Note: the PDK is modified. The flow below ran on IHP SG13G2 with a modified .lib file, in which the cells' delays, pin capacitances and power were randomly rescaled. The results are therefore not those of the original IHP SG13G2. The other PDK files (.lef, .gds, wire RC) are unchanged.

===== config.mk =====
export PLATFORM = ihp-sg13g2
export DESIGN_NAME = apb_master
export DESIGN_NICKNAME = d
export VERILOG_FILES = /design/src/rtl/apb_pkg.sv /design/src/rtl/apb_addr_decoder.sv /design/src/rtl/apb_master.sv
export SDC_FILE = /design/constraint.sdc
export NUM_CORES = 1
export LEC_CHECK = 0
export BUFFER_PORTS_ARGS = -buffer_cell sg13g2_buf_2
export CORE_ASPECT_RATIO = 2
export CORE_MARGIN = 24
export CORE_UTILIZATION = 35
export DETAILED_ROUTE_END_ITERATION = 7
export LIB_FILES = /design/modified/sg13g2_stdcell_typ_1p20V_25C.lib
export PLACE_DENSITY = 0.77
export SYNTH_ARGS = -nofsm -noshare
export SYNTH_HDL_FRONTEND = slang
export SYNTH_SLANG_ARGS = --single-unit

===== constraint.sdc =====
create_clock -name PCLK -period 3.8 [get_ports PCLK]
set_input_delay 0 -clock PCLK [delete_from_list [all_inputs] [get_ports PCLK]]
set_output_delay 0 -clock PCLK [all_outputs]
set_load 0.03 [all_outputs]

===== src/rtl/apb_pkg.sv =====
// Shared types and address-map constants for the APB initiator.
package apb_pkg;

  // Bus phase of the initiator.
  typedef enum logic [1:0] {
    ST_IDLE   = 2'd0,
    ST_SETUP  = 2'd1,
    ST_ACCESS = 2'd2
  } apb_state_t;

  // Responder i lives at APB_BASE + i*APB_SLV_SIZE.
  localparam logic [31:0] APB_BASE     = 32'h1000_0000;
  localparam logic [31:0] APB_SLV_SIZE = 32'h0000_1000;
  localparam int          APB_NUM_SLV  = 4;

endpackage


===== src/rtl/apb_addr_decoder.sv =====
// Combinational address decoder: one window per responder, one-hot select
// plus a hit flag. Addresses outside every window give sel=0, hit=0.
module apb_addr_decoder
  import apb_pkg::*;
(
  input  logic [31:0]            addr,
  output logic [APB_NUM_SLV-1:0] sel,
  output logic                   hit
);

  genvar gi;
  generate
    for (gi = 0; gi < APB_NUM_SLV; gi++) begin : g_win
      localparam logic [31:0] WIN_LO = APB_BASE + APB_SLV_SIZE * 32'(gi);
      localparam logic [31:0] WIN_HI = WIN_LO + APB_SLV_SIZE;
      // Full 32-bit compare so aliases above the map never decode.
      assign sel[gi] = (addr >= WIN_LO) && (addr < WIN_HI);
    end
  endgenerate

  assign hit = |sel;

endmodule


===== src/rtl/apb_master.sv =====
// APB initiator: accepts single-beat CPU load/store requests, decodes them to
// one of four responders, runs SETUP/ACCESS and returns data or an error in a
// one-cycle ready pulse.
// Optional feature: define APB_TIMEOUT_EN to abort ACCESS phases that see no
// PREADY within TIMEOUT_CYC cycles (reported as err=1).
module apb_master
  import apb_pkg::*;
#(
  parameter int TIMEOUT_CYC = 16
)(
  input  logic        PCLK,
  input  logic        PRESET,
  input  logic        transfer,
  input  logic        write,
  input  logic [31:0] addr,
  input  logic [31:0] wdata,
  output logic [31:0] rdata,
  output logic        ready,
  output logic        err,
  output logic [31:0] PADDR,
  output logic        PWRITE,
  output logic [31:0] PWDATA,
  output logic        PENABLE,
  output logic [3:0]  PSEL,
  input  logic [31:0] PRDATA0,
  input  logic [31:0] PRDATA1,
  input  logic [31:0] PRDATA2,
  input  logic [31:0] PRDATA3,
  input  logic        PREADY0,
  input  logic        PREADY1,
  input  logic        PREADY2,
  input  logic        PREADY3
);

  apb_state_t state_reg, state_next;

  logic [APB_NUM_SLV-1:0] sel_reg, sel_next;
  logic [31:0]            paddr_reg, paddr_next;
  logic [31:0]            pwdata_reg, pwdata_next;
  logic                   pwrite_reg, pwrite_next;
  logic [31:0]            rdata_reg, rdata_next;
  logic                   ready_reg, ready_next;
  logic                   err_reg, err_next;

  logic [APB_NUM_SLV-1:0] dec_sel;
  logic                   dec_hit;

  apb_addr_decoder u_dec (
    .addr (addr),
    .sel  (dec_sel),
    .hit  (dec_hit)
  );

  // Responder return path, gathered into arrays so the mux is one loop.
  logic [31:0]            prdata_arr    [APB_NUM_SLV];
  logic [31:0]            prdata_masked [APB_NUM_SLV];
  logic [APB_NUM_SLV-1:0] pready_vec;
  logic [31:0]            prdata_sel;
  logic                   pready_sel;

  assign prdata_arr[0] = PRDATA0;
  assign prdata_arr[1] = PRDATA1;
  assign prdata_arr[2] = PRDATA2;
  assign prdata_arr[3] = PRDATA3;
  assign pready_vec    = {PREADY3, PREADY2, PREADY1, PREADY0};

  genvar gi;
  generate
    for (gi = 0; gi < APB_NUM_SLV; gi++) begin : g_mask
      assign prdata_masked[gi] = sel_reg[gi] ? prdata_arr[gi] : 32'h0;
    end
  endgenerate

  // AND-OR read mux: only the latched responder contributes.
  always_comb begin
    prdata_sel = 32'h0;
    for (int i = 0; i < APB_NUM_SLV; i++) begin
      prdata_sel = prdata_sel | prdata_masked[i];
    end
  end

  // Unselected responders' PREADY are masked off here.
  assign pready_sel = |(pready_vec & sel_reg);

`ifdef APB_TIMEOUT_EN
  localparam int              CNT_W    = $clog2(TIMEOUT_CYC + 1);
  // The abort fires on the edge that would take the count to TIMEOUT_CYC.
  localparam logic [CNT_W-1:0] CNT_LAST = CNT_W'(TIMEOUT_CYC - 1);

  logic [CNT_W-1:0] tmo_cnt_reg, tmo_cnt_next;

  // Stalled-ACCESS cycle counter.
  always_ff @(posedge PCLK or negedge PRESET) begin
    if (!PRESET) tmo_cnt_reg <= '0;
    else         tmo_cnt_reg <= tmo_cnt_next;
  end
`else
  localparam int unused_timeout_cyc = TIMEOUT_CYC;
`endif

  // State and registered outputs; reset forces IDLE so PSEL/PENABLE drop at once.
  always_ff @(posedge PCLK or negedge PRESET) begin
    if (!PRESET) begin
      state_reg  <= ST_IDLE;
      sel_reg    <= '0;
      paddr_reg  <= 32'h0;
      pwdata_reg <= 32'h0;
      pwrite_reg <= 1'b0;
      rdata_reg  <= 32'h0;
      ready_reg  <= 1'b0;
      err_reg    <= 1'b0;
    end else begin
      state_reg  <= state_next;
      sel_reg    <= sel_next;
      paddr_reg  <= paddr_next;
      pwdata_reg <= pwdata_next;
      pwrite_reg <= pwrite_next;
      rdata_reg  <= rdata_next;
      ready_reg  <= ready_next;
      err_reg    <= err_next;
    end
  end

  // Next-state and next-output logic; ready/err default low so they pulse.
  always_comb begin
    state_next  = state_reg;
    sel_next    = sel_reg;
    paddr_next  = paddr_reg;
    pwdata_next = pwdata_reg;
    pwrite_next = pwrite_reg;
    rdata_next  = rdata_reg;
    ready_next  = 1'b0;
    err_next    = 1'b0;
`ifdef APB_TIMEOUT_EN
    tmo_cnt_next = tmo_cnt_reg;
`endif

    case (state_reg)
      ST_IDLE: begin
        if (transfer) begin
          if (dec_hit) begin
            sel_next    = dec_sel;
            paddr_next  = addr;
            pwdata_next = wdata;
            pwrite_next = write;
            state_next  = ST_SETUP;
          end else begin
            // Decode miss never reaches the bus.
            ready_next = 1'b1;
            err_next   = 1'b1;
            rdata_next = 32'h0;
          end
        end
      end

      ST_SETUP: begin
        state_next = ST_ACCESS;
`ifdef APB_TIMEOUT_EN
        tmo_cnt_next = '0;
`endif
      end

      ST_ACCESS: begin
        // PREADY has priority over the timeout in the same cycle.
        if (pready_sel) begin
          rdata_next = pwrite_reg ? 32'h0 : prdata_sel;
          ready_next = 1'b1;
          state_next = ST_IDLE;
        end
`ifdef APB_TIMEOUT_EN
        else if (tmo_cnt_reg == CNT_LAST) begin
          rdata_next = 32'h0;
          ready_next = 1'b1;
          err_next   = 1'b1;
          state_next = ST_IDLE;
        end else begin
          tmo_cnt_next = tmo_cnt_reg + 1'b1;
        end
`endif
      end

      default: state_next = ST_IDLE;
    endcase
  end

  assign PSEL    = (state_reg == ST_IDLE) ? '0 : sel_reg;
  assign PENABLE = (state_reg == ST_ACCESS);
  assign PADDR   = paddr_reg;
  assign PWDATA  = pwdata_reg;
  assign PWRITE  = pwrite_reg;
  assign rdata   = rdata_reg;
  assign ready   = ready_reg;
  assign err     = err_reg;

endmodule


===== ihp-sg13g2_excerpts/config.mk =====
# Excerpt of ihp-sg13g2/config.mk
# A value set with ?= is a default, which the design's own settings replace.
export DONT_USE_CELLS += \
sg13g2_lgcp_1 \
sg13g2_sighold \
sg13g2_slgcp_1 \
sg13g2_dfrbp_2
export IO_PLACER_V ?= Metal2
export IO_PLACER_H ?= Metal3
export CORE_MARGIN ?= 17.5
export PLACE_DENSITY ?= 0.65
export MIN_ROUTING_LAYER    ?= Metal2
export MAX_ROUTING_LAYER    ?= Metal5

===== ihp-sg13g2_excerpts/tech.lef =====
# Excerpt of ihp-sg13g2/lef/sg13g2_tech.lef
LAYER Metal2
  TYPE ROUTING ;
  DIRECTION VERTICAL ;
  PITCH 0.48 ;
  WIDTH 0.20 ;
END Metal2
LAYER Metal3
  TYPE ROUTING ;
  DIRECTION HORIZONTAL ;
  PITCH 0.42 ;
  WIDTH 0.20 ;
END Metal3
LAYER Metal4
  TYPE ROUTING ;
  DIRECTION VERTICAL ;
  PITCH 0.48 ;
  WIDTH 0.20 ;
END Metal4
LAYER Metal5
  TYPE ROUTING ;
  DIRECTION HORIZONTAL ;
  PITCH 0.42 ;
  WIDTH 0.20 ;
END Metal5
# Excerpt of ihp-sg13g2/lef/sg13g2_stdcell.lef
SITE CoreSite
  CLASS CORE ;
  SIZE 0.48 BY 3.78 ;
END CoreSite

===== ihp-sg13g2_excerpts/setRC.tcl =====
# Excerpt of ihp-sg13g2/setRC.tcl
# kohm/um and pF/um, for estimates until the routed wires are extracted.
set_layer_rc -layer Metal2 -resistance 2.53519E-03 -capacitance 1.69121E-04
set_layer_rc -layer Metal3 -resistance 1.54329E-03 -capacitance 1.82832E-04
set_layer_rc -layer Metal4 -resistance 6.31424E-04 -capacitance 1.66454E-04
set_layer_rc -layer Metal5 -resistance 6.84051E-04 -capacitance 8.57431E-05
set_wire_rc -signal -resistance 2.07259E-03 -capacitance 1.73072E-04
set_wire_rc -clock -resistance 2.48603E-03 -capacitance 1.44812E-04

===== ihp-sg13g2_excerpts/modified/cells.lib =====
/* modified .lib: these are not the original PDK's values */
/* Excerpt of the modified library that the flow read. Cells: for some kinds of gate, the type with
   the most instances after synthesis of the first run. Some cells of the worst setup path after
   synthesis of the first run are included. Delay tables are given for some arcs of that path, cut
   to the rows and columns near its slews and loads. Where several tables fit an arc's edges, the
   slowest sets its delay; tables that set no delay on this path are left out. The other tables are
   samples, cut to their first index points. Everything else is left out. */
/* /design/modified/sg13g2_stdcell_typ_1p20V_25C.lib (modified) */
library (sg13g2_stdcell_typ_1p20V_25C) {
  delay_model : table_lookup;
  capacitive_load_unit (1,pf);
  leakage_power_unit : "1pW";
  time_unit : "1ns";
  voltage_unit : "1V";
  nom_voltage : 1.2;
  power_lut_template (POWER_7x7ds1) {
    variable_1 : input_transition_time;
    variable_2 : total_output_net_capacitance;
  }
  lu_table_template (TIMING_DELAY_7x7ds1) {
    variable_1 : input_net_transition;
    variable_2 : total_output_net_capacitance;
  }
  power_lut_template (passive_POWER_7x1ds1) {
    variable_1 : input_transition_time;
  }
  cell (sg13g2_a22oi_1) {
    area : 10.8486;
    cell_leakage_power : 187.468;
    pin (Y) {
      direction : "output";
      function : "!((A1*A2)+(B1*B2))";
      max_capacitance : 0.3;
      timing () {
        related_pin : "A1";
        timing_sense : negative_unate;
        timing_type : combinational;
        cell_rise (TIMING_DELAY_7x7ds1) {
          index_1 ("0.0186, 0.0966");
          index_2 ("0.001, 0.0234");
          values ( \
            "0.039475, 0.135452", \
            "0.0598804, 0.159765" \
          );
        }
      }
      internal_power () {
        related_pin : "B2";
        rise_power (POWER_7x7ds1) {
          index_1 ("0.0186, 0.0966, 0.174");
          index_2 ("0.001, 0.0234, 0.039");
          values ( \
            "0.00292965, 0.00320629, 0.00319294", \
            "0.00262985, 0.00295029, 0.00301869", \
            "0.00268918, 0.00292832, 0.00291866" \
          );
        }
      }
    }
    pin (A1) {
      direction : "input";
      capacitance : 0.00211045;
    }
    pin (A2) {
      direction : "input";
      capacitance : 0.00210507;
    }
    pin (B1) {
      direction : "input";
      capacitance : 0.00206575;
    }
    pin (B2) {
      direction : "input";
      capacitance : 0.00205047;
    }
  }
  cell (sg13g2_and4_1) {
    area : 14.5152;
    cell_leakage_power : 116.97;
    pin (X) {
      direction : "output";
      function : "(A*B*C*D)";
      max_capacitance : 0.3;
      timing () {
        related_pin : "A";
        timing_sense : positive_unate;
        timing_type : combinational;
        cell_rise (TIMING_DELAY_7x7ds1) {
          index_1 ("0.0186, 0.0966");
          index_2 ("0.001, 0.0234");
          values ( \
            "0.10468, 0.180918", \
            "0.132351, 0.20922" \
          );
        }
      }
    }
    pin (A) {
      direction : "input";
      capacitance : 0.00241717;
    }
    pin (B) {
      direction : "input";
      capacitance : 0.00254571;
    }
    pin (C) {
      direction : "input";
      capacitance : 0.00254101;
    }
    pin (D) {
      direction : "input";
      capacitance : 0.00254913;
    }
  }
  cell (sg13g2_buf_1) {
    area : 7.2576;
    cell_leakage_power : 115.833;
    pin (X) {
      direction : "output";
      function : "A";
      max_capacitance : 0.3;
    }
    pin (A) {
      direction : "input";
      capacitance : 0.00158437;
    }
  }
  cell (sg13g2_buf_8) {
    area : 23.5872;
    pin (X) {
      direction : "output";
      function : "A";
      max_capacitance : 2.4;
      timing () {
        related_pin : "A";
        timing_sense : positive_unate;
        timing_type : combinational;
        cell_rise (TIMING_DELAY_7x7ds1) {
          index_1 ("0.174, 0.3294");
          index_2 ("0.001, 0.1872");
          values ( \
            "0.120642, 0.198141", \
            "0.156921, 0.238973" \
          );
        }
      }
    }
    pin (A) {
      direction : "input";
      capacitance : 0.00599605;
    }
  }
  cell (sg13g2_dfrbpq_1) {
    area : 48.9888;
    cell_leakage_power : 449.254;
    pin (Q) {
      direction : "output";
      function : "IQ";
      max_capacitance : 0.3;
      timing () {
        related_pin : "CLK";
        timing_sense : non_unate;
        timing_type : rising_edge;
        cell_fall (TIMING_DELAY_7x7ds1) {
          index_1 ("0.0186, 0.0966");
          index_2 ("0.001, 0.0234");
          values ( \
            "0.174342, 0.236303", \
            "0.21684, 0.278944" \
          );
        }
      }
    }
    pin (CLK) {
      direction : "input";
      capacitance : 0.00268659;
      internal_power () {
        rise_power (passive_POWER_7x1ds1) {
          index_1 ("0.0186, 0.0966");
          values ( \
            "0.0122619, 0.0118332" \
          );
        }
      }
    }
    pin (D) {
      direction : "input";
      capacitance : 0.00137703;
    }
    pin (RESET_B) {
      direction : "input";
      capacitance : 0.00493406;
    }
    ff (IQ,IQN) {
      clear : "RESET_B'";
      clocked_on : "CLK";
      next_state : "D";
    }
  }
  cell (sg13g2_inv_1) {
    area : 5.4432;
    cell_leakage_power : 39.692;
    pin (Y) {
      direction : "output";
      function : "!(A)";
      max_capacitance : 0.3;
      timing () {
        related_pin : "A";
        timing_sense : negative_unate;
        timing_type : combinational;
        cell_rise (TIMING_DELAY_7x7ds1) {
          index_1 ("0.0186, 0.0966");
          index_2 ("0.001, 0.0234");
          values ( \
            "0.0201534, 0.083199", \
            "0.0390367, 0.124831" \
          );
        }
      }
    }
    pin (A) {
      direction : "input";
      capacitance : 0.00203589;
    }
  }
  cell (sg13g2_mux2_1) {
    area : 18.144;
    cell_leakage_power : 192.144;
    pin (X) {
      direction : "output";
      function : "(!S*A0)+(S*A1)";
      max_capacitance : 0.3;
      timing () {
        related_pin : "S";
        timing_sense : negative_unate;
        timing_type : combinational;
        when : "(A0 * !A1)";
        cell_fall (TIMING_DELAY_7x7ds1) {
          index_1 ("0.0186, 0.0966");
          index_2 ("0.001, 0.0234, 0.039");
          values ( \
            "0.133063, 0.196497, 0.231179", \
            "0.165112, 0.228477, 0.263276" \
          );
        }
      }
      internal_power () {
        related_pin : "S";
        rise_power (POWER_7x7ds1) {
          index_1 ("0.0186, 0.0966, 0.174");
          index_2 ("0.001, 0.0234");
          values ( \
            "0.00789679, 0.00822791", \
            "0.00781732, 0.00813166", \
            "0.00779018, 0.00804292" \
          );
        }
      }
    }
    pin (A0) {
      direction : "input";
      capacitance : 0.00222444;
    }
    pin (A1) {
      direction : "input";
      capacitance : 0.00230769;
    }
    pin (S) {
      direction : "input";
      capacitance : 0.00404025;
    }
  }
  cell (sg13g2_nand2_1) {
    area : 7.2576;
    pin (Y) {
      direction : "output";
      function : "!(A*B)";
      max_capacitance : 0.3;
      timing () {
        related_pin : "B";
        timing_sense : negative_unate;
        timing_type : combinational;
        cell_fall (TIMING_DELAY_7x7ds1) {
          index_1 ("0.0966, 0.174");
          index_2 ("0.001, 0.0234, 0.039");
          values ( \
            "0.0823783, 0.227783, 0.316749", \
            "0.10208, 0.270975, 0.364323" \
          );
        }
      }
    }
    pin (A) {
      direction : "input";
      capacitance : 0.00219331;
    }
    pin (B) {
      direction : "input";
      capacitance : 0.00226337;
    }
  }
  cell (sg13g2_nand2b_1) {
    area : 9.072;
    cell_leakage_power : 114.47;
    pin (Y) {
      direction : "output";
      function : "!(!A_N*B)";
      max_capacitance : 0.3;
    }
    pin (A_N) {
      direction : "input";
      capacitance : 0.00170406;
    }
    pin (B) {
      direction : "input";
      capacitance : 0.00229928;
    }
  }
  cell (sg13g2_nor2_1) {
    area : 7.2576;
    pin (Y) {
      direction : "output";
      function : "!(A+B)";
      max_capacitance : 0.3;
      timing () {
        related_pin : "A";
        timing_sense : negative_unate;
        timing_type : combinational;
        cell_rise (TIMING_DELAY_7x7ds1) {
          index_1 ("0.0186, 0.0966, 0.174");
          index_2 ("0.001, 0.0234, 0.039");
          values ( \
            "0.049079, 0.202313, 0.307354", \
            "0.0767644, 0.238727, 0.344122", \
            "0.0918076, 0.270499, 0.377238" \
          );
        }
      }
    }
    pin (A) {
      direction : "input";
      capacitance : 0.0031319;
    }
    pin (B) {
      direction : "input";
      capacitance : 0.00300663;
    }
  }
  cell (sg13g2_nor2b_1) {
    area : 9.072;
    cell_leakage_power : 162.823;
    pin (Y) {
      direction : "output";
      function : "!(A+!B_N)";
      max_capacitance : 0.3;
    }
    pin (A) {
      direction : "input";
      capacitance : 0.00301118;
    }
    pin (B_N) {
      direction : "input";
      capacitance : 0.00233391;
    }
  }
  cell (sg13g2_o21ai_1) {
    area : 9.072;
    cell_leakage_power : 89.9144;
    pin (Y) {
      direction : "output";
      function : "!((A1+A2)*B1)";
      max_capacitance : 0.3;
      timing () {
        related_pin : "A1";
        timing_sense : negative_unate;
        timing_type : combinational;
        cell_rise (TIMING_DELAY_7x7ds1) {
          index_1 ("0.0186, 0.0966");
          index_2 ("0.001, 0.0234, 0.039");
          values ( \
            "0.0621626, 0.207973, 0.307815", \
            "0.0886739, 0.23811, 0.338215" \
          );
        }
      }
    }
    pin (A1) {
      direction : "input";
      capacitance : 0.00262981;
    }
    pin (A2) {
      direction : "input";
      capacitance : 0.00260567;
    }
    pin (B1) {
      direction : "input";
      capacitance : 0.00250351;
    }
  }
  cell (sg13g2_or2_1) {
    area : 9.072;
    cell_leakage_power : 160.853;
    pin (X) {
      direction : "output";
      function : "(A+B)";
      max_capacitance : 0.3;
      timing () {
        related_pin : "A";
        timing_sense : positive_unate;
        timing_type : combinational;
        cell_rise (TIMING_DELAY_7x7ds1) {
          index_1 ("0.0186, 0.0966");
          index_2 ("0.001, 0.0234, 0.039");
          values ( \
            "0.0496027, 0.10766, 0.145881", \
            "0.0823068, 0.140825, 0.179092" \
          );
        }
      }
    }
    pin (A) {
      direction : "input";
      capacitance : 0.00219719;
    }
    pin (B) {
      direction : "input";
      capacitance : 0.00204444;
    }
  }
}

Results with the modified .lib:
### After elaboration in Yosys (flattened, before gate mapping)

Index checks and enable logic that the tools add are counted.

| storage, ports and cells | value |
|---|---|
| logic and storage cells | 56 |
| input bits | 200 |
| output and inout bits | 104 |
| register bits | 105 |

| operators by class | value |
|---|---|
| $lt $le $gt $ge | 8 |
| mux-type cells | 19 |
| reduce and logical (&&, ||, !) cells | 11 |
| equality and inequality tests | 6 |
| bitwise operators | 4 |

Operators by type and width:

| kind | number |
|---|---|
| 32-bit two-way mux | 8 |
| 32-bit by 29-bit >= comparator with 1-bit output (second input constant) | 4 |
| 32-bit by 29-bit < comparator with 1-bit output (second input constant) | 4 |
| 32-bit bitwise OR | 3 |
| 32-bit one-hot mux with 2 select lines | 1 |
| 4-bit OR reduction | 2 |
| 2-bit two-way mux | 3 |
| 2-bit inequality test (second input constant) | 3 |
| 2-bit one-hot mux with 3 select lines | 1 |
| 3-bit AND reduction | 2 |
| 4-bit bitwise AND | 1 |
| 1-bit logical AND | 4 |
| 1-bit two-way mux | 4 |
| 4-bit two-way mux | 1 |
| 4-bit AND reduction | 1 |
| 2-bit by 1-bit equality test with 1-bit output (second input constant) | 1 |
| 2-bit equality test (second input constant) | 1 |
| 2-bit zero test | 1 |
| 2-bit by 1-bit inequality test with 1-bit output (second input constant) | 1 |
| 1-bit one-hot mux with 2 select lines | 1 |
| 2-bit nonzero test | 1 |

### Logic depth before layout (Yosys ltp)

Gate-level depths: netlist of the first run.

| depth | value |
|---|---|
| word-level depth | 7 |
| mapped depth | 6 |
| mapped depth without buffers | 5 |

### Hierarchy

From an unflattened synthesis of the first run, not the netlist that was laid out.

| second synthesis, totals | value |
|---|---|
| cells, all modules | 376 |
| area, all modules | 8929.8 µm² |

By module, submodules not included:

| module | sequential area each (µm²) | cells each | area each (µm²) | times used |
|---|---|---|---|---|
| apb_master | 5143.8 | 362 | 8779.2 | 1 |
| apb_addr_decoder | 0.0 | 14 | 150.6 | 1 |

### Least setup slack after synthesis of the first run

No wires, ideal clock.

| timing | value |
|---|---|
| path kind | flip-flop to flip-flop |
| start | register state_reg[1] |
| end | register pwrite_reg (netlist: PWRITE) |
| clock period less this slack | 1255 ps |
| setup time | 138 ps |
| path buffers | 1 |
| required time | 3662 ps |
| stages on the path, launching flop included | 6 |
| path slack | 2545 ps |
| arrival | 1117 ps |
| cell sequence | dfrbpq_1 > nor2_1 > nand2_1 > nor3_2 > buf_8 > mux2_1 |

| on the way | value |
|---|---|
| word-level cells in the longest chain between the ends | 2 |

Ends and longest elaborated chain:

| element | RTL line | text |
|---|---|---|
| from (decl) | apb_master.sv:35 | `apb_state_t state_reg, state_next;` |
| from (signal assigned) | apb_master.sv:113 | `state_reg <= state_next;` |
| 2-bit zero test | apb_master.sv:138 | `case (state_reg)` |
| 3-bit AND reduction (no source line) | n/a |  |
| to (signal assigned) | apb_master.sv:117 | `pwrite_reg <= pwrite_next;` |
| to (decl) | apb_master.sv:40 | `logic pwrite_reg, pwrite_next;` |

Every way passes these cells.
A chain may end at the register's enable or synchronous reset.

### Final worst setup path of the first run

| timing | value |
|---|---|
| start | register state_reg[1] |
| end | register pwdata_reg[9] (netlist: PWDATA[9]) |

| on the way | value |
|---|---|
| word-level cells in the longest chain between the ends | 2 |

Ends and longest elaborated chain:

| element | RTL line | text |
|---|---|---|
| 2-bit zero test | apb_master.sv:138 |  |
| 3-bit AND reduction (no source line) | n/a |  |
| to (signal assigned) | apb_master.sv:116 | `pwdata_reg <= pwdata_next;` |
| to (decl) | apb_master.sv:39 | `logic [31:0] pwdata_reg, pwdata_next;` |

Every way passes these cells.

### Cells and area after synthesis of the first run, for the excerpt's cell types

Instances and area:

| cell type | number | total area (µm²) |
|---|---|---|
| dfrbpq_1 | 105 | 5143.8 |
| mux2_1 | 83 | 1506.0 |
| a22oi_1 | 65 | 705.2 |
| buf_1 | 23 | 166.9 |
| nor2b_1 | 22 | 199.6 |
| nor2_1 | 7 | 50.8 |
| buf_8 | 6 | 141.5 |
| inv_1 | 5 | 27.2 |
| nand2b_1 | 2 | 18.1 |
| and4_1 | 1 | 14.5 |
| o21ai_1 | 1 | 9.1 |
| or2_1 | 1 | 9.1 |
| nand2_1 | 1 | 7.3 |
| other types (10) | 47 | 477.2 |
| total | 369 | 8476.2 |

### Worst setup path after synthesis of the first run, arc by arc

No wires, ideal clock.

| start of the path | value |
|---|---|
| path kind | flip-flop to flip-flop |
| clock arrival at the launching flip-flop | 0.0000 ns |

Arcs:

| cell type | timing arc | edges | input slew (ns) | fanout | load (pF) | arc delay (ns) |
|---|---|---|---|---|---|---|
| dfrbpq_1 | CLK -> Q | rise -> fall | 0.0000 | 5 | 0.0130 | 0.1974 |
| nor2_1 | A -> Y | fall -> rise | 0.0552 | 5 | 0.0147 | 0.1583 |
| nand2_1 | B -> Y | rise -> fall | 0.1630 | 2 | 0.0085 | 0.1547 |
| nor3_2 | C -> Y | fall -> rise | 0.1043 | 7 | 0.0384 | 0.2886 |
| buf_8 | A -> X | rise -> rise | 0.3208 | 10 | 0.0408 | 0.1724 |
| mux2_1 | S -> X | rise -> fall | 0.0474 | 1 | 0.0014 | 0.1460 |

| at the end point | value |
|---|---|
| arrival | 1.1173 ns |
| required time | 3.6620 ns |
| path slack | 2.5446 ns |

Results with the modified .lib:
==> out/qor.yml, run 1 <==
status:
  outcome: "finished, violations left"
  violations: "max-fanout violations"
power_and_ir_drop:
  vdd_drop_max_mv: 1.78
  p_int_mw: 2.35
  p_switching_uw: 317
  p_total_mw: 2.66
  clkPwrFrac_pct: 33.7
  leakagePower_nw: 878
  seq_power_share_pct: 62.2
  powerDensity_nw_per_um2: 205
  switching_share_pct: 11.9
  combPwrFrac_pct: 4.1
sta:
  whs_ns: 0.0223
  fanout_violations: 1
  hold_violations: 0
  post-route-period-util_pct: 50.8
  slew_headroom_pct: 83.4
  finalWorstSetupSlack_ns: 1.87
  min_period_ns: 1.93
  setup-tns-final_ns: 0
  setup_viol: 0
  fin_skew_ns: 0.00881
  slew_viol_final: 0
  rsz0062_at_grt: "false"
  tightest_slew_ns: 0.416
  timing.fmax_mhz: 518
die:
  die-area_um2: 42400
  start_util_pct: 35.8
  die_x_um: 158
  die_h_um: 268
  coreArea_um2: 23700
  num_rows: 57
  num_tap_cells: 0
  io_pins: 304
cts:
  cts_resized: 0
  cts_buffers: 17
  cts_setup_buffers: 0
  cts_hold_buf: 52
  htreeDepth: 4
  clk_latency_ns: 0.26
  root_buffer: "buf_8"
  clock-sinks: 105
  ctsLongestPathBuffers: 2
  clk_pin_slew_ns: 0.03
  tritoncts: "built"
route:
  wl_metal3_mm: 14.2
  vias_per_cell: 5.63
  drtIter0Drc: 223
  wl_mm: 26.4
  wl_metal4_um: 627
  drt_drc_violations_left: 0
  vias: 4347
  drt-metal2-wl_mm: 11.5
  ant_nets: 0
  first_pass_iters: 4
  avgRoutedWirePerCell_um: 34.2
placed_design:
  dp_cells: 695
  pre_cts_slack_ns: 1.71
  gp_congestion: 0.633
  numPortBuffers: 303
  dpl.hpwl_mm: 21.5
logic_synthesis:
  synth_cells: 369
  syn_nets: 569
  synthSimpleGateAreaFrac_pct: 5.03
  ys_top_cells_by_area: "dfrbpq_1, mux2_1, a22oi_1"
  synth_cell_type_count: 23
  synth_comb_area_leader: "multiplexers"
  syn_area_per_cell_um2: 23.0
  synth_top_area_share_pct: 60.7
  synth-compound-area-share_pct: 12.3
  yosysWarningCount: 1
  yosys_register_bits: 105
  muxShareOfSynthArea_pct: 17.8
  synth-xor-area-share_pct: 0
  synth_top_area_cell: "dfrbpq_1"
  ys_seq_area_share_pct: 60.7
  syn_area_um2: 8480
worst_setup_path:
  reg2reg_from: "state_reg[1]"
  critPathKind: "reg2reg"
  worstPathRequired_ns: 3.92
  critPathLaunch: "state_reg[1]"
  critPathLaunchType: "register"
  critPathMaxFanout: 8
  critPathArrivalTime_ns: 2.05
  endpoint_kind: "register"
final_layout:
  layout_common_cells: "buf_2, dfrbpq_1, mux2_1, a22oi_1, buf_1"
  diodes: 0
  num-fill-cells: 1218
  final_common_cell: "buf_2"
  final_cell_count_no_fill: 772
  multi_input_area_um2: 2980
  drive_gt1_share_pct: 42.7
  layout.nets: 967
  area_delta_synth_final_pct: 53.4
  seq_area_um2: 5140
flow_run:
  maxCapViolations: 0
grt:
  gr-total-overflow: 0
  grt_use_total_pct: 7.96
  grtUsagemetal2_pct: 16.8
  first_global_vias: 4700
  busiest_layer: "Metal2"
  grt_antenna_before_repair: 0
  grt_max_degree: 17
  grtUsagemetal3_pct: 14.9
  grt_pass1_wl_mm: 36.6
  use_metal4_pct: 0.209
min_path:
  holdCritPathClass: "in2reg"
  holdCritStartpoint: "PRDATA3[30]"
-- cell families after synthesis --
| group | Yosys count |
|---|---|
| compound gates | 101 |
| buf+inv | 36 |
| flops | 105 |
| mux | 83 |
| simple gates | 44 |
-- worst paths after layout --
path / slack [ns] / to / cells after the start
setup / recovery: 1.87 / PWDATA[9] / 8
hold / removal: 0.02 / rdata[30] / 4
setup reg to reg: 1.87 / PWDATA[9] / 8
hold reg to reg: 0.31 / PADDR[16] / 1
max in group asynchronous: 2.53 / PADDR[29] / 6
min in group asynchronous: 0.35 / PADDR[1] / 2
-- layer usage --
metal	vias up	part of all wire [%]
Metal4	0	2.4
Metal2	1999	44
Metal3	93	54
Metal5	-	0
Metal1	2255	-
-- Yosys cell counts, drive strengths merged --
cell type	count
nor2b	22
or2	1
o21ai	1
nand4	1
nor3	1
nand2	2
dfrbpq	105
nand2b	2
a21o	1
and3	1
a21oi	32
nor4	6
a221oi	2
mux2	83
and4	1
a22oi	65
buf	31
inv	5
nor2	7
-- cell type report --
type,instances,share of cell area (%)
Inverter,5,0.209
Sequential cell,105,39.5
Multi-Input combinational cell,228,22.9
Timing Repair Buffer,410,30.8
Clock buffer,24,6.54
-- power by group through the flow --
stage,logic (mW),clock network [mW],registers [mW]
finish,0.109,0.897,1.66
global route,0.117,0.961,1.66
CTS,0.106,0.920,1.66
detailed placement,0.0770,0,1.67
global placement,0.0754,0,1.67
floorplan,0.00133,0,1.67
-- metrics by stage --
| step | util (%) | area [um^2] |
|---|---|---|
| CTS | 54.9 | 13000 |
| detailed placement | 47.7 | 11300 |
| global placement | 47.7 | 11300 |
| global route | 54.9 | 13000 |
| floorplan | - | 8480 |
| finish | 54.9 | 13000 |
-- worst max-delay path, stage by stage (launching register included) --
cell	delay, ns
dfrbpq_1	0.22
nor2_1	0.24
nand2_1	0.19
nor3_2	0.14
buf_1	0.21
buf_1	0.18
buf_1	0.19
buf_1	0.22
mux2_1	0.19
(Power assumes the default switching activity.)
==> run 2: changes to the inputs <==
--- a/config.mk
+++ b/config.mk
@@ -11,7 +11,7 @@
 export CORE_UTILIZATION = 35
 export DETAILED_ROUTE_END_ITERATION = 7
 export LIB_FILES = /design/modified/sg13g2_stdcell_typ_1p20V_25C.lib
-export PLACE_DENSITY = 0.77
+export PLACE_DENSITY = 0.79
 export SYNTH_ARGS = -nofsm -noshare
 export SYNTH_HDL_FRONTEND = slang
 export SYNTH_SLANG_ARGS = --single-unit
==> constraint.sdc (replaced) <==
create_clock -name PCLK -period 1.7 [get_ports PCLK]
set_input_delay 0 -clock PCLK [delete_from_list [all_inputs] [get_ports PCLK]]
set_output_delay 0 -clock PCLK [all_outputs]
set_load 0.03 [all_outputs]
Results with the modified .lib:
==> run 2 against run 1 <==
Compared with the run above: the flow still finishes with violations (max-fanout violations); worst hold slack got worse by 0.0016 ns; count of clock-buffer cells in the layout did not move; non-clock buffer count rose by 9.
==> out/qor.yml, run 2 (same netlist as run 1, synthesis figures left out) <==
status:
  outcome: "finished, violations left"
  violations: "max-fanout violations"
sta:
  slew_headroom_pct: 86.3  # +2.9 points
  post-route-period-util_pct: 83.6  # +33 points
  slew_viol_final: 0  # unchanged
  setup_viol: 0  # unchanged
  tightest_slew_ns: 0.343  # -0.0734 ns
  min_period_ns: 1.42  # -0.508 ns
  fin_skew_ns: 0.00324  # -0.00557 ns
  fanout_violations: 1  # unchanged
  hold_violations: 0  # unchanged
  timing.fmax_mhz: 703  # +36%
  rsz0062_at_grt: "false"
  setup-tns-final_ns: 0  # unchanged
grt:
  grt_pass1_wl_mm: 36.9  # +0.89%
  grt_max_degree: 17  # unchanged
  grt_use_total_pct: 8.10  # +0.13 points
  first_global_vias: 4511  # -4.0%
  gr-total-overflow: 0  # unchanged
  grt_antenna_before_repair: 0  # unchanged
cts:
  root_buffer: "buf_8"
  ctsLongestPathBuffers: 2  # unchanged
  htreeDepth: 4  # unchanged
  clock-sinks: 105  # unchanged
  tritoncts: "built"
  cts_resized: 0  # unchanged
  clk_latency_ns: 0.26  # about the same
  cts_buffers: 17  # unchanged
  cts_setup_buffers: 0  # unchanged
  clk_pin_slew_ns: 0.03  # about the same
  cts_hold_buf: 51  # -1.9%
final_layout:
  drive_gt1_share_pct: 42.6  # -0.11 points
  final_cell_count_no_fill: 781  # +1.2%
  num-fill-cells: 1228  # +0.82%
  layout_common_cells: "buf_2, dfrbpq_1, mux2_1, a22oi_1, buf_1"
  final_common_cell: "buf_2"
  area_delta_synth_final_pct: 54.1
  layout.nets: 976  # +0.93%
  multi_input_area_um2: 2980  # unchanged
  seq_area_um2: 5140  # unchanged
  diodes: 0  # unchanged
route:
  avgRoutedWirePerCell_um: 34.3  # +0.47%
  drt_drc_violations_left: 0  # unchanged
  first_pass_iters: 4  # unchanged
  wl_metal3_mm: 14.2  # +0.15%
  ant_nets: 0  # unchanged
  drt-metal2-wl_mm: 11.9  # +3.3%
  vias: 4378  # +0.71%
  wl_mm: 26.8  # +1.6%
  vias_per_cell: 5.61  # -0.45%
  drtIter0Drc: 189  # -15%
  wl_metal4_um: 659  # +5.1%
die:
  die-area_um2: 42400  # unchanged
  num_tap_cells: 0  # unchanged
  io_pins: 304  # unchanged
  die_x_um: 158  # unchanged
  num_rows: 57  # unchanged
  coreArea_um2: 23700  # unchanged
  start_util_pct: 35.8  # unchanged
  die_h_um: 268  # unchanged
flow_run:
  maxCapViolations: 0  # unchanged
worst_setup_path:
  worst_path_largest_cell_delay_ns: 0.23  # about the same
  critPathArrivalTime_ns: 1.54  # -0.51 ns
  crit_slowest_cell: "dfrbpq_1"
  critPathMaxFanout: 5  # -3
  worstPathRequired_ns: 1.82  # -2.10 ns
  endpoint_kind: "register"
  path_cells: "nor2_1, nand2_1, nor3_2, buf_1, buf_1, mux2_1"
  cpMostUsedCell: "buf_1"
  timing.critical_path.buf_inv: 2  # -2
  critPathTopFamily: "simple AND/OR/NAND/NOR gates"
  critPathKind: "reg2reg"
  critPathLaunchType: "register"
power_and_ir_drop:
  leakagePower_nw: 872  # -0.75%
  vdd_drop_max_mv: 5.95  # +230%
  powerDensity_nw_per_um2: 455  # +120%
min_path:
  holdCritPathClass: "in2reg"
placed_design:
  gp_congestion: 0.639  # +0.98%
  dpl.hpwl_mm: 21.9  # +1.9%
  dp_cells: 706  # +1.6%
  numPortBuffers: 303  # unchanged
run 2: metal layers:
| metal | global-route usage (%) | vias up | share of wire [%] |
|---|---|---|---|
| Metal1 | - | 2283 | - |
| Metal2 | 17.9 | 1974 | 44 |
| Metal3 | 14.7 | 121 | 53 |
| Metal4 | 0 | 0 | 2.5 |
| Metal5 | 0 | - | 0 |
run 2: worst reg2reg max path, stage by stage (launching register included):
cell	delay, ns
dfrbpq_1	0.23
nor2_1	0.11
nand2_1	0.16
nor3_2	0.23
buf_1	0.19
buf_1	0.18
mux2_1	0.19
run 2: final timing paths:
check / from / end / slack, ns / cells after the start
worst max-delay path: state_reg[1] / PWDATA[18] / 0.28 / 6
worst min-delay path: PRDATA3[23] / rdata[23] / 0.02 / 4
worst max register to register: state_reg[1] / PWDATA[18] / 0.28 / 6
worst min register to register: PADDR[21] / PADDR[21] / 0.31 / 1
max in group asynchronous: PRESET / PWDATA[10] / 1.17 / 3
min in group asynchronous: PRESET / rdata[18] / 0.13 / 2
run 2: power by group:
part | internal, mW | switching (mW) | total, mW
clock network | 1.38 | 0.616 | 1.99
logic | 0.161 | 0.0800 | 0.241
registers | 3.71 | 0 | 3.71
run 2: layout make-up:
type / count / area share, %
multi-input combinational: 228 / 22.8
inverter: 5 / 0.208
clock buffer: 24 / 6.51
timing repair buffer: 419 / 31.1
sequential: 105 / 39.4
run 2: stage by stage:
| stage | setup WS, ns | hold WS [ns] | cell area (um^2) | total power, mW | util, % |
|---|---|---|---|---|---|
| after floorplan | 0.445 | 0.110 | 8480 | 3.74 | - |
| after global placement | 0.0980 | 0.194 | 11400 | 3.91 | 48.0 |
| after detailed placement | 0.0935 | 0.194 | 11400 | 3.91 | 48.0 |
| after CTS | 0.252 | 0.00376 | 13100 | 5.98 | 55.2 |
| after global routing | 0.107 | 0.00380 | 13100 | 6.09 | 55.2 |
| final | 0.278 | 0.0207 | 13100 | 5.94 | 55.2 |
==> run 3: changes to the inputs <==
==> constraint.sdc (replaced) <==
create_clock -name PCLK -period 1.3 [get_ports PCLK]
set_input_delay 0 -clock PCLK [delete_from_list [all_inputs] [get_ports PCLK]]
set_output_delay 0 -clock PCLK [all_outputs]
set_load 0.03 [all_outputs]
Results with the modified .lib:
==> run 3 against run 2 <==
Compared with the run above: critical path type unchanged; the run still ends with max-fanout violations unresolved; core utilization up 0.88 points; combinational power up 33%; clock skew up 0.0022 ns; total power up 31%; register-to-register slack worse by 0.15 ns.
==> out/qor.yml, run 3 (same netlist as run 1, synthesis figures left out) <==
flow_run:
  maxCapViolations: 0  # unchanged
route:
  first_pass_iters: 4  # unchanged
  vias: 4493  # +2.6%
  drtIter0Drc: 226  # +20%
  vias_per_cell: 5.60  # -0.18%
  wl_mm: 27.2  # +1.6%
  drt_drc_violations_left: 0  # unchanged
  avgRoutedWirePerCell_um: 33.9  # -1.2%
  ant_nets: 0  # unchanged
final_layout:
  drive_gt1_share_pct: 43.6  # +0.95 points
  layout_common_cells: "buf_2, dfrbpq_1, mux2_1, buf_1, a22oi_1"
  final_common_cell: "buf_2"
  diodes: 0  # unchanged
  area_delta_synth_final_pct: 56.5
  layout.nets: 998  # +2.3%
  final_cell_count_no_fill: 803  # +2.8%
die:
  die-area_um2: 42400  # unchanged
  num_rows: 57  # unchanged
  coreArea_um2: 23700  # unchanged
  num_tap_cells: 0  # unchanged
  die_h_um: 268  # unchanged
  io_pins: 304  # unchanged
  die_x_um: 158  # unchanged
  start_util_pct: 35.8  # unchanged
sta:
  min_period_ns: 1.17  # -0.247 ns
  hold_violations: 0  # unchanged
  slew_headroom_pct: 87.6  # +1.2 points
  slew_viol_final: 0  # unchanged
  setup_viol: 0  # unchanged
  fin_skew_ns: 0.00545  # +0.00221 ns
  rsz0062_at_grt: "false"
  tightest_slew_ns: 0.312  # -0.0310 ns
  timing.fmax_mhz: 851  # +21%
  whs_ns: 0.0153  # -0.00541 ns
  finalWorstSetupSlack_ns: 0.125  # -0.153 ns
  fanout_violations: 1  # unchanged
  post-route-period-util_pct: 90.4  # +6.7 points
cts:
  clock-sinks: 105  # unchanged
  ctsLongestPathBuffers: 2  # unchanged
  clk_pin_slew_ns: 0.03  # about the same
  htreeDepth: 4  # unchanged
  cts_buffers: 17  # unchanged
  root_buffer: "buf_8"
  clk_latency_ns: 0.26  # about the same
  tritoncts: "built"
grt:
  grt_max_degree: 17  # unchanged
  gr-total-overflow: 0  # unchanged
  first_global_vias: 4700  # +4.2%
  grt_pass1_wl_mm: 38.1  # +3.1%
  grt_use_total_pct: 8.33  # +0.24 points
  grt_antenna_before_repair: 0  # unchanged
status:
  outcome: "finished, violations left"
  violations: "max-fanout violations"
worst_setup_path:
  critPathMaxFanout: 8  # +3
  critPathArrivalTime_ns: 1.29  # -0.25 ns
  endpoint_kind: "register"
  rrSetupSlack_ns: 0.13  # -0.15 ns
  critPathKind: "reg2reg"
  worstPathRequired_ns: 1.42  # -0.40 ns
  critPathLaunchType: "register"
power_and_ir_drop:
  vdd_drop_max_mv: 9.08  # +53%
  leakagePower_nw: 866  # -0.69%
  p_switching_uw: 919  # +32%
  p_int_mw: 6.86  # +31%
  clkPwrFrac_pct: 33.6  # about the same
  p_total_mw: 7.78  # +31%
  seq_power_share_pct: 62.3  # about the same
  switching_share_pct: 11.8  # +0.091 points
  combPwrFrac_pct: 4.1  # about the same
  powerDensity_nw_per_um2: 586  # +29%
min_path:
  holdCritPathClass: "in2reg"
placed_design:
  gp_congestion: 0.630  # -1.4%
  pre_cts_slack_ns: -0.122  # -0.216 ns
  numPortBuffers: 303  # unchanged
  dpl.hpwl_mm: 22.5  # +2.5%
  dp_cells: 726  # +2.8%
==> run 3: cell types whose count changed in the layout (fill, tap and decap cells not counted), sizes merged <==
cell         delta
buf            +21
dlygate4sd3     +1
==> run 3: layout make-up <==
type | count | area (um^2)
multi-input combinational | 228 | 2990
fill | 1196 | 10400
timing repair buffer | 441 | 4260
inverter | 5 | 27.2
sequential | 105 | 5140
clock buffer | 24 | 851
==> run 3: metrics by stage <==
step / util [%] / cell area [um^2] / TNS (ns)
CTS: 56.0 / 13300 / 0
detailed placement: 48.8 / 11600 / -4.90
floorplan: - / 8480 / 0
global route: 56.0 / 13300 / 0
finish: 56.0 / 13300 / 0
global placement: 48.8 / 11600 / -3.54
==> run 3: timing repair <==
item / CTS / global route
hold endpoints to repair: 49 / 0
setup buffers: 1 / 0
resized for setup: 1 / 2
gates cloned: 0 / 0
hold buffers: 52 / 0
pin swaps: 1 / 1
setup endpoints to repair: 14 / 62
==> run 3: worst max-delay path: stages, from the launching register on <==
cell      delay (ns)
dfrbpq_1        0.21
buf_1           0.11
nand2b_1        0.11
inv_1           0.06
nand2b_1        0.11
buf_2           0.13
buf_1           0.12
a21oi_1         0.09
mux2_1          0.11
==> run 3: power by group through the flow <==
stage	Clock, mW	Sequential, mW	Combinational (mW)
floorplan	0	4.89	0.00381
global placement	0	4.89	0.225
detailed placement	0	4.89	0.230
CTS	2.67	4.85	0.315
global route	2.80	4.84	0.347
finish	2.61	4.85	0.321
==> run 3: final timing paths <==
check | startpoint | endpoint | depth (start not counted)
min reg2reg | PADDR[20] | PADDR[20] | 1
min | PRDATA3[30] | rdata[30] | 4
max in group asynchronous | PRESET | PADDR[30] | 3
max | state_reg[1] | rdata[25] | 8
min in group asynchronous | PRESET | rdata[28] | 2
max reg2reg | state_reg[1] | rdata[25] | 8
==> run 3: layer usage <==
metal   global-route usage, %  vias up  routed length (um)
Metal5                      0        -                   0
Metal4                 0.0522        2                 449
Metal3                   15.0      102               14300
Metal2                   18.5     2062               12400
Metal1                      -     2327                   -
